[src/rtl/ram_port_arbiter.sv]
// Arbitrates the single block-RAM data port between the CPU (priority) and the debug port.
// States: IDLE = arbitrate | ISSUE = RAM samples request | CAPTURE = RAM data valid | ACK = ack pulse.
module ram_port_arbiter #(
  parameter int ADDR_W       = 8,
  parameter int DATA_W       = 8,
  parameter int STARVE_LIMIT = 4
) (
  input  logic              qzt_clk,
  input  logic              reset,
  input  logic              cpu_req,
  input  logic              cpu_we,
  input  logic [ADDR_W-1:0] cpu_addr,
  input  logic [DATA_W-1:0] cpu_wdata,
  output logic              cpu_ack,
  output logic [DATA_W-1:0] cpu_rdata,
  input  logic              dbg_req,
  input  logic              dbg_we,
  input  logic [ADDR_W-1:0] dbg_addr,
  input  logic [DATA_W-1:0] dbg_wdata,
  output logic              dbg_ack,
  output logic [DATA_W-1:0] dbg_rdata,
  output logic              ram_en,
  output logic              ram_we,
  output logic [ADDR_W-1:0] ram_addr,
  output logic [DATA_W-1:0] ram_wdata,
  input  logic [DATA_W-1:0] ram_rdata,
  output logic              owner,
  output logic              busy
);

  localparam logic [1:0] S_IDLE    = 2'd0;
  localparam logic [1:0] S_ISSUE   = 2'd1;
  localparam logic [1:0] S_CAPTURE = 2'd2;
  localparam logic [1:0] S_ACK     = 2'd3;
  localparam logic [3:0] LIMIT     = 4'(STARVE_LIMIT);

  logic [1:0]        state_q, state_d;
  logic [3:0]        starve_q, starve_d;
  logic              op_we_q, op_we_d;
  logic              ram_en_q, ram_en_d;
  logic              ram_we_q, ram_we_d;
  logic [ADDR_W-1:0] ram_addr_q, ram_addr_d;
  logic [DATA_W-1:0] ram_wdata_q, ram_wdata_d;
  logic              owner_q, owner_d;
  logic              busy_q, busy_d;
  logic              cpu_ack_q, cpu_ack_d;
  logic              dbg_ack_q, dbg_ack_d;
  logic [DATA_W-1:0] cpu_rdata_q, cpu_rdata_d;
  logic [DATA_W-1:0] dbg_rdata_q, dbg_rdata_d;
  logic              cpu_wins;

  assign cpu_wins = cpu_req && (!dbg_req || (starve_q < LIMIT));

  always_comb begin
    state_d     = state_q;
    starve_d    = starve_q;
    op_we_d     = op_we_q;
    ram_en_d    = ram_en_q;
    ram_we_d    = ram_we_q;
    ram_addr_d  = ram_addr_q;
    ram_wdata_d = ram_wdata_q;
    owner_d     = owner_q;
    busy_d      = busy_q;
    cpu_ack_d   = cpu_ack_q;
    dbg_ack_d   = dbg_ack_q;
    cpu_rdata_d = cpu_rdata_q;
    dbg_rdata_d = dbg_rdata_q;
    case (state_q)
      S_IDLE: begin
        if (cpu_wins) begin
          state_d     = S_ISSUE;
          op_we_d     = cpu_we;
          ram_en_d    = 1'b1;
          ram_we_d    = cpu_we;
          ram_addr_d  = cpu_addr;
          ram_wdata_d = cpu_wdata;
          owner_d     = 1'b0;
          busy_d      = 1'b1;
          // Only CPU grants that bypass a waiting debug request count toward starvation.
          if (!dbg_req)
            starve_d = 4'd0;
          else if (starve_q < LIMIT)
            starve_d = starve_q + 4'd1;
        end else if (dbg_req) begin
          state_d     = S_ISSUE;
          op_we_d     = dbg_we;
          ram_en_d    = 1'b1;
          ram_we_d    = dbg_we;
          ram_addr_d  = dbg_addr;
          ram_wdata_d = dbg_wdata;
          owner_d     = 1'b1;
          busy_d      = 1'b1;
          starve_d    = 4'd0;
        end
      end
      S_ISSUE: begin
        ram_en_d = 1'b0;
        ram_we_d = 1'b0;
        state_d  = S_CAPTURE;
      end
      S_CAPTURE: begin
        if (owner_q) begin
          if (!op_we_q) dbg_rdata_d = ram_rdata;
          dbg_ack_d = 1'b1;
        end else begin
          if (!op_we_q) cpu_rdata_d = ram_rdata;
          cpu_ack_d = 1'b1;
        end
        state_d = S_ACK;
      end
      default: begin
        cpu_ack_d = 1'b0;
        dbg_ack_d = 1'b0;
        busy_d    = 1'b0;
        state_d   = S_IDLE;
      end
    endcase
  end

  always_ff @(posedge qzt_clk or posedge reset) begin
    if (reset) begin
      state_q     <= S_IDLE;
      starve_q    <= 4'd0;
      op_we_q     <= 1'b0;
      ram_en_q    <= 1'b0;
      ram_we_q    <= 1'b0;
      ram_addr_q  <= '0;
      ram_wdata_q <= '0;
      owner_q     <= 1'b0;
      busy_q      <= 1'b0;
      cpu_ack_q   <= 1'b0;
      dbg_ack_q   <= 1'b0;
      cpu_rdata_q <= '0;
      dbg_rdata_q <= '0;
    end else begin
      state_q     <= state_d;
      starve_q    <= starve_d;
      op_we_q     <= op_we_d;
      ram_en_q    <= ram_en_d;
      ram_we_q    <= ram_we_d;
      ram_addr_q  <= ram_addr_d;
      ram_wdata_q <= ram_wdata_d;
      owner_q     <= owner_d;
      busy_q      <= busy_d;
      cpu_ack_q   <= cpu_ack_d;
      dbg_ack_q   <= dbg_ack_d;
      cpu_rdata_q <= cpu_rdata_d;
      dbg_rdata_q <= dbg_rdata_d;
    end
  end

  assign ram_en    = ram_en_q;
  assign ram_we    = ram_we_q;
  assign ram_addr  = ram_addr_q;
  assign ram_wdata = ram_wdata_q;
  assign owner     = owner_q;
  assign busy      = busy_q;
  assign cpu_ack   = cpu_ack_q;
  assign dbg_ack   = dbg_ack_q;
  assign cpu_rdata = cpu_rdata_q;
  assign dbg_rdata = dbg_rdata_q;

endmodule

[config.mk]
export PLATFORM = asap7
export DESIGN_NAME = ram_port_arbiter
export DESIGN_NICKNAME = d
export VERILOG_FILES = /design/src/rtl/ram_port_arbiter.sv
export SDC_FILE = /design/constraint.sdc
export NUM_CORES = 1
export LEC_CHECK = 0
export ABC_AREA = 1
export BUFFER_PORTS_ARGS = -buffer_cell BUFx2_ASAP7_75t_R
export CAP_MARGIN = 20
export CELL_PAD_IN_SITES_DETAIL_PLACEMENT = 1
export CELL_PAD_IN_SITES_GLOBAL_PLACEMENT = 1
export CORE_ASPECT_RATIO = 1.5
export CORE_UTILIZATION = 30
export CORNER = WC
export DETAILED_ROUTE_END_ITERATION = 8
export PLACE_DENSITY = 0.71
export SLEW_MARGIN = 40
export SYNTH_ARGS = -nofsm -noshare
export SYNTH_HDL_FRONTEND = slang
export SYNTH_SLANG_ARGS = --single-unit
[constraint.sdc]
# times in ps, capacitances in fF
create_clock -name qzt_clk -period 410 [get_ports qzt_clk]
set_input_delay 41 -clock qzt_clk [delete_from_list [all_inputs] [get_ports qzt_clk]]
set_output_delay 41 -clock qzt_clk [all_outputs]
set_load 2 [all_outputs]
==> impl_metrics.csv, run 1 <==
group,metric,value,unit
sta,finalHoldViolations,0,
synthesis,ys_ff_latch,44,
run,cap_violations,0,
synthesis,synth_area_leaders,"DFFASRHQNx1 48%, OAI21x1 24%, NAND2x1 7.9%",
die,coreArea,112.7,um^2
drt,wl_m2,264,um
clock_network,clkSinkCount,44,
drt,drc,0,
placed_design,dp_hpwl,605.1,um
synthesis,syn_area,34.51,um^2
die,die_w,10.76,um
sta,relSlewSlack,49.13,%
drt,wl_m4,78,um
clock_network,root_buffer,"BUFx4",
die,initial_utilization,30.63,%
final_layout,fillers,798,
sta,period_minus_slack,388.2,ps
pwr,p_per_area,11680,nW/um^2
final_layout,areaGrowthSynthToFinish,43.30,%
sta,fin_worst_skew,5.312,ps
drt,drt-initial-drc-count,34,
global_route,grt_max_degree,29,
critical_path,start_kind,"flip-flop",
critical_path,cp_max_fo,11,
drt,dr_total_vias,2640,
drt,viasPerCell,5.048,
synthesis,synth-async-reset-ratio,100.0,%
pwr,leakagePower,425.0,nW
critical_path,worst_setup_path_end_kind,"flip-flop",
placed_design,place_area,45.27,um^2
clock_network,clkLatencyLatePin,82,ps
sta,rsz0062_at_grt,"no",
synthesis,syn_inst,246,
clock_network,htreeDepth,2,
clock_network,clockBufferDepth,2,
drt,final_antenna_net_count,0,
final_layout,antenna-diode-count,0,
sta,tns,0,ps
sta,slew_viol_final,0,
die,rows,48,
synthesis,synth_area_per_cell,0.1403,um^2
outcome,status,"completed",
synthesis,synth_top_area_share,48.33,%
hold_path,min_path_type,"in2async",
sta,tightest_slew,162.8,ps
clock_network,cts_tree,"built",
synthesis,synth.distinct_cells,18,
sta,period_share,94.68,%
die,fp.dieArea,162.8,um^2
clock_network,clk_pin_slew_worst_paths,37,ps
global_route,grt_use_total,6.073,%
drt,wl_m3,394,um
placed_design,gp_congestion,0.5127,
final_layout,drive_above_1_share,35.83,%
global_route,grt_pass1_vias,2857,
pwr,irDropWorstVdd,2.419,mV
synthesis,ys_seq_area_share,48.33,%
drt,wl_per_cell,1.468,um
global_route,grt_pass1_wl,1269,um
placed_design,portBuffers,83,
sta,max_freq,2.576,GHz
die,die_height,15.14,um
synthesis,yosysTopAreaCell,"DFFASRHQNx1",
sta,setup_viol,0,
die,ioPinCount,84,
critical_path,cp.required,464,ps
critical_path,critPathArrivalTime,442,ps
drt,first_pass_iters,2,
synthesis,ys_warn_count,1,
final_layout,fin_area,49.46,um^2
critical_path,critical_path_class,"reg2reg",
global_route,overflow,0,
drt,wirelength,768,um
final_layout,nNetsFinal,472,
synthesis,synth_flop_cell,"DFFASRHQNx1",
clock_network,cts_buffers,5,
## power by group
group / switching [mW] / leakage, nW / internal (mW)
logic: 0.192 / 310 / 0.140
registers: 0.0185 / 102 / 0.169
clock network: 0.0298 / 13.4 / 0.0273
total: 0.240 / 425 / 0.337
## Yosys cell counts, types with 2 or more instances
cell          n
OAI21x1      72
INVx1        53
DFFASRHQNx1  44
NAND2x1      31
NOR2x1       23
BUFx2         5
AO21x1        3
INVx2         3
AND3x1        2
XOR2x2        2
## final timing paths
check,end,depth (start not counted),start,slack [ps]
max,ram_addr[0]$_DFFE_PP0P_,7,state_q[0]$_DFFE_PP0P_,22
min,cpu_rdata[1]$_DFFE_PP0P_,3,reset,4
max reg2reg,ram_addr[0]$_DFFE_PP0P_,7,state_q[0]$_DFFE_PP0P_,22
min reg2reg,cpu_ack$_DFFE_PP0P_,1,cpu_ack$_DFFE_PP0P_,89
max in group asynchronous,state_q[1]$_DFFE_PP0P_,4,reset,268
min in group qzt_clk,ram_wdata[1]$_DFFE_PP0P_,4,dbg_wdata[1],15
## cell type report
| class | instances | area [um^2] | area share [%] |
|---|---|---|---|
| Inverter | 57 | 2.624 | 5.307 |
| Clock buffer | 8 | 0.8311 | 1.680 |
| Tie cell | 44 | 1.925 | 3.892 |
| Sequential cell | 44 | 16.68 | 33.73 |
| Multi-Input combinational cell | 137 | 14.41 | 29.13 |
| Tap cell | 96 | 2.799 | 5.660 |
| Timing Repair Buffer | 137 | 10.19 | 20.61 |
## worst max-delay path, cell delays in order (launching register included)
cell and delay (ps):
DFFASRHQNx1 118, NAND2x1 44, NOR2x1 33, INVx2 45, BUFx6f 51, NAND2x1 21
OAI21x1 13, BUFx2 29
## cells by family after synthesis
family	count (synthesis)	synth area share, %
compound gates	78	26.15
xor+xnor	2	0.9294
buf+inv	64	9.801
flops	44	48.33
other cells	1	0.1267
simple gates	57	14.66
## stage by stage
| stage | power (mW) | hold slack [ps] | cells | util (%) | setup WS [ps] |
|---|---|---|---|---|---|
| 2_1_floorplan | 0.4113 | 50.56 | 289 | - | 40.68 |
| 6_report | 0.5776 | 4.463 | 523 | 43.89 | 21.79 |
| 4_1_cts | 0.5826 | 3.758 | 521 | 43.76 | 12.77 |
| 3_3_place_gp | 0.4919 | 76.62 | 469 | 40.18 | 46.56 |
| 5_1_grt | 0.6069 | 2.618 | 523 | 43.89 | 5.830 |
| 3_5_place_dp | 0.4962 | 76.21 | 469 | 40.18 | 41.13 |
## registers in the layout, summed over array words and instances, names as in the netlist
| register | flops |
|---|---|
| state_q | 2 |
| owner | 1 |
| ram_en | 1 |
| cpu_ack | 1 |
| ram_we | 1 |
| starve_q | 3 |
| dbg_rdata | 8 |
| ram_wdata | 8 |
| op_we_q | 1 |
| cpu_rdata | 8 |
| ram_addr | 8 |
| busy | 1 |
| dbg_ack | 1 |
## metal layers
metal / track usage [%] / part of all wire (%)
M2: 11.32 / 34
M4: 3.036 / 10
M3: 13.30 / 51
M5: 1.802 / 3.9
M6: 0 / 0
M7: 0 / 0
## repair_timing
item / CTS / global route
resized for setup: 0 / 0
hold buffers: 44 / 0
endpoints found under the setup margin: 0 / 7
hold endpoints to repair: 50 / 0
setup buffers: 0 / 2
## cell usage in the layout, fill, tap and decap left out, drive strengths merged
cell       netlist  final
AND3             2      2
AO21             4      4
AOI21            1      1
AOI22            1      1
BUF              7    145
DFFASRHQN       44     44
INV             57     57
NAND2           31     31
NAND3            1      1
NOR2            23     23
OAI21           72     72
TIEHI            1     44
XOR2             2      2
Power figures use the tool's default switching activity.
==> run 2: changes to the inputs <==
clock period = 490 ps   (was 410 ps; I/O delays follow)
==> impl_metrics.csv, run 2 (synthesis results as in run 1) <==
group,metric,value,unit
clock_network,htreeDepth,2,
sta,finalHoldViolations,0,
sta,tns,0,ps
final_layout,areaGrowthSynthToFinish,41.15,%
outcome,status,"completed",
die,die_height,15.14,um
global_route,overflow,0,
sta,max_freq,2.427,GHz
pwr,power,0.4768,mW
drt,first_pass_iters,2,
critical_path,start_kind,"flip-flop",
drt,final_antenna_net_count,0,
drt,viasPerCell,5.068,
final_layout,fin_area,48.71,um^2
final_layout,drive_above_1_share,34.61,%
global_route,grt_max_degree,26,
critical_path,cp.required,539,ps
die,fp.dieArea,162.8,um^2
die,coreArea,112.7,um^2
final_layout,fin_util,43.23,%
drt,wirelength,787,um
drt,highest_layer,"M5",
final_layout,antenna-diode-count,0,
placed_design,pre_cts_slack,78.14,ps
critical_path,critPathArrivalTime,462,ps
drt,wl_m4,75,um
final_layout,fin_cells,515,
drt,drc,0,
final_layout,layout_commonest_cell,"BUFx2",
sta,slew_viol_final,0,
sta,relSlewSlack,45.19,%
placed_design,portBuffers,83,
sta,tightest_slew,175.4,ps
sta,fin_worst_skew,4.980,ps
sta,period_minus_slack,412.1,ps
critical_path,cp_num_buf_inv,1,
critical_path,crit_path_top_delay_cell,"DFFASRHQNx1",
critical_path,critical_path_class,"reg2reg",
placed_design,dp_hpwl,604,um
sta,fin_ws,77.90,ps
clock_network,cts_buffers,5,
clock_network,postCtsResizedCells,0,
critical_path,cpPeakStageDelay,118,ps
pwr,leakagePower,411.7,nW
clock_network,clkSinkCount,44,
run,cap_violations,0,
global_route,grt_pass1_vias,2908,
placed_design,place_inst,465,
global_route,grt_pass1_wl,1317,um
sta,hold-worst-slack,3.050,ps
sta,setup_viol,0,
critical_path,crit_family,"simple AND/OR/NAND/NOR gates",
drt,dr_total_vias,2610,
sta,period_share,84.10,%
die,rows,48,
critical_path,crit_top_cell,"OAI21x1",
placed_design,place_area,44.82,um^2
clock_network,clockBufferDepth,2,
drt,wl_m3,416,um
sta,rsz0062_at_grt,"no",
clock_network,clkLatencyLatePin,82,ps
die,die_w,10.76,um
placed_design,gp_congestion,0.5138,
clock_network,cts_tree,"built",
pwr,irDropWorstVdd,2.108,mV
pwr,p_per_area,9788,nW/um^2
die,initial_utilization,30.63,%
hold_path,min_path_type,"in2reg",
clock_network,root_buffer,"BUFx4",
global_route,grt_use_total,6.366,%
critical_path,cp_max_fo,9,
drt,drt-initial-drc-count,28,
final_layout,nNetsFinal,464,
drt,wl_m2,265,um
final_layout,final_cell_mix,"129 x BUFx2, 72 x OAI21x1, 52 x INVx1, 44 x DFFASRHQNx1, 44 x TIEHIx1",
critical_path,cp_cell_sequence,"INVx1, NOR2x1, NAND2x1, OAI21x1, OAI21x1",
critical_path,worst_setup_path_end_kind,"flip-flop",
drt,wl_per_cell,1.528,um
die,ioPinCount,84,
clock_network,clk_pin_slew_worst_paths,38,ps
==> run 2: cell types whose count changed in the layout (fill, tap and decap cells not counted) <==
cell    before  now
BUFx3        4    2
BUFx6f       2    0
INVx3        0    1
INVx2        4    3
BUFx2      133  129
==> run 2: worst reg2reg max path, stage delays in order (launching register included) <==
cell and delay, ps:
DFFASRHQNx1 118, INVx1 61, NOR2x1 52, NAND2x1 91, OAI21x1 40, OAI21x1 18
==> run 2: layout make-up <==
cell class              instances  area (um^2)
clock buffers                   8       0.8311
multi-input cells             137        14.41
well taps                      96        2.799
inverters                      57        2.639
flip-flops and latches         44        16.68
fillers                       788        63.96
tie cells                      44        1.925
repair buffers                129        9.433
==> run 2: where the power goes <==
part / internal (mW) / total (mW) / leakage, nW / switching (mW)
Sequential: 0.142 / 0.159 / 102 / 0.0171
Combinational: 0.110 / 0.269 / 296 / 0.159
Clock: 0.0229 / 0.0491 / 13.4 / 0.0262
==> run 2: repair_timing <==
item | CTS | global route
hold endpoints to repair | 51 | 1
hold buffers | 41 | 1
setup buffers | 0 | 0
==> run 2: path summary, 6_finish.rpt <==
| check | end | from | slack, ps | cells after the start |
|---|---|---|---|---|
| max | cpu_rdata[6]$_DFFE_PP0P_ | state_q[0]$_DFFE_PP0P_ | 78 | 5 |
| min | ram_we$_DFFE_PP0P_ | dbg_we | 3 | 3 |
| max reg2reg | cpu_rdata[6]$_DFFE_PP0P_ | state_q[0]$_DFFE_PP0P_ | 78 | 5 |
| min reg2reg | cpu_ack$_DFFE_PP0P_ | cpu_ack$_DFFE_PP0P_ | 90 | 1 |
| max in group asynchronous | cpu_rdata[6]$_DFFE_PP0P_ | reset | 333 | 4 |
| min in group asynchronous | ram_addr[1]$_DFFE_PP0P_ | reset | 16 | 3 |
==> run 2: routing by layer <==
metal  GRT usage [%]  vias to the layer above
M1                 -                     1054
M2             11.45                     1402
M3             13.99                      119
M4             3.393                       35
M5             2.056                        0
M6                 0                        0
M7                 0                        -
==> run 3: changes to the inputs <==
clock period = 420 ps   (was 490 ps; I/O delays follow)
==> impl_metrics.csv, run 3 (synthesis results as in run 1) <==
group,metric,value,unit
final_layout,final_cell_mix,"130 x BUFx2, 72 x OAI21x1, 52 x INVx1, 44 x DFFASRHQNx1, 44 x TIEHIx1",
critical_path,startpoint,"state_q[1]$_DFFE_PP0P_",
placed_design,portBuffers,83,
critical_path,rr_worst_depth,7,
die,ioPinCount,84,
drt,drt-initial-drc-count,39,
hold_path,min_path_type,"in2async",
die,rows,48,
die,coreArea,112.7,um^2
sta,fin_worst_skew,5.680,ps
clock_network,cts_buffers,5,
outcome,status,"completed",
critical_path,start_kind,"flip-flop",
final_layout,fillers,797,
critical_path,cp.required,475,ps
drt,wl_m3,415,um
drt,wirelength,788,um
sta,relSlewSlack,47.71,%
drt,wl_per_cell,1.518,um
drt,first_pass_iters,2,
die,initial_utilization,30.63,%
clock_network,clockBufferDepth,2,
sta,rsz0062_at_grt,"no",
clock_network,cts_tree,"built",
drt,viasPerCell,5.077,
sta,period_share,94.90,%
critical_path,crit_end,"ram_wdata[7]$_DFFE_PP0P_",
global_route,grt_pass1_vias,2862,
critical_path,worst_r2r_startpoint,"state_q[1]$_DFFE_PP0P_",
pwr,irDropWorstVdd,2.781,mV
global_route,grt_pass1_wl,1306,um
sta,setup_viol,0,
drt,final_antenna_net_count,0,
die,fp.dieArea,162.8,um^2
critical_path,worst_setup_path_end_kind,"flip-flop",
drt,dr_total_vias,2635,
sta,tns,0,ps
clock_network,htreeDepth,2,
critical_path,critPathArrivalTime,454,ps
final_layout,fin_util,43.65,%
clock_network,clkSinkCount,44,
final_layout,layout_commonest_cell,"BUFx2",
final_layout,drive_above_1_share,35.22,%
placed_design,dp_hpwl,604.6,um
final_layout,antenna-diode-count,0,
drt,wl_m4,82,um
placed_design,gp_congestion,0.5166,
global_route,overflow,0,
drt,wl_m2,261,um
global_route,grt_use_total,6.299,%
sta,slew_viol_final,0,
sta,period_minus_slack,398.6,ps
die,die_height,15.14,um
final_layout,areaGrowthSynthToFinish,42.50,%
drt,drc,0,
run,cap_violations,0,
clock_network,root_buffer,"BUFx4",
final_layout,nNetsFinal,469,
global_route,grt_max_degree,29,
critical_path,regToRegSetupSlack,21,ps
clock_network,clkLatencyLatePin,81,ps
clock_network,clk_pin_slew_worst_paths,36,ps
sta,max_freq,2.509,GHz
pwr,leakagePower,421.7,nW
critical_path,cp_max_fo,11,
sta,tightest_slew,167.3,ps
critical_path,critical_path_class,"reg2reg",
critical_path,r2r-end,"ram_wdata[7]$_DFFE_PP0P_",
die,die_w,10.76,um
pwr,p_per_area,11410,nW/um^2
sta,finalHoldViolations,0,
clock_network,postCtsResizedCells,0,
==> run 3: changes by cell type in the layout (fill, tap and decap cells not counted), sizes merged <==
cell / previous run / this run
BUF: 137 / 141
==> run 3: worst max-delay path: stages (launching register included) <==
cell,delay [ps]
DFFASRHQNx1,130
NAND2x1,45
NOR2x1,34
INVx2,45
BUFx6f,52
NAND2x1,21
OAI21x1,13
BUFx2,29
==> run 3: worst min-delay path by stage <==
stage                           start                       end  slack (ps)  cells after the start
after global placement          reset  cpu_rdata[1]$_DFFE_PP0P_          78                      2
after global routing            reset  dbg_rdata[2]$_DFFE_PP0P_           6                      3
final                           reset  cpu_rdata[5]$_DFFE_PP0P_           8                      3
after CTS                       reset  dbg_rdata[2]$_DFFE_PP0P_           6                      3
after floorplan           cpu_addr[2]   ram_addr[2]$_DFFE_PP0P_          52                      2
after detailed placement        reset  cpu_rdata[1]$_DFFE_PP0P_          78                      2
==> run 3: metrics by stage <==
| stage | total power [mW] | hold slack, ps | instances | instance area [um^2] | worst slack (ps) |
|---|---|---|---|---|---|
| finish | 0.5611 | 7.598 | 519 | 49.18 | 21.43 |
| global route | 0.5894 | 5.995 | 519 | 49.18 | 4.547 |
| CTS | 0.5671 | 6.377 | 519 | 49.18 | 17.13 |
| global placement | 0.4788 | 78.17 | 468 | 45.18 | 55.83 |
| floorplan | 0.4015 | 51.56 | 289 | 36.39 | 50.68 |
| detailed placement | 0.4832 | 77.91 | 468 | 45.18 | 47.22 |
==> run 3: area by class of cell <==
cell class	count	area (um^2)	share of cell area, %
clock buffers	7	0.7873	1.601
inverters	57	2.624	5.337
tie cells	44	1.925	3.913
flip-flops and latches	44	16.68	33.92
multi-input cells	137	14.41	29.29
repair buffers	134	9.958	20.25
well taps	96	2.799	5.692
==> run 3: routing by layer <==
layer / share of wire, % / global-route usage, %
M4: 10 / 3.265
M3: 53 / 13.94
M6: 0 / 0
M7: 0 / 0
M5: 3.6 / 1.701
M2: 33 / 11.61
==> run 3: repair_timing <==
item / 4_1_cts / 5_1_grt
hold endpoints to repair: 50 / 0
hold buffers: 44 / 0
setup buffers: 0 / 0
==> run 3: power breakdown <==
part	total [mW]	internal, mW	switching (mW)
Sequential	0.186	0.165	0.0200
Clock	0.0556	0.0265	0.0292
Combinational	0.320	0.134	0.186
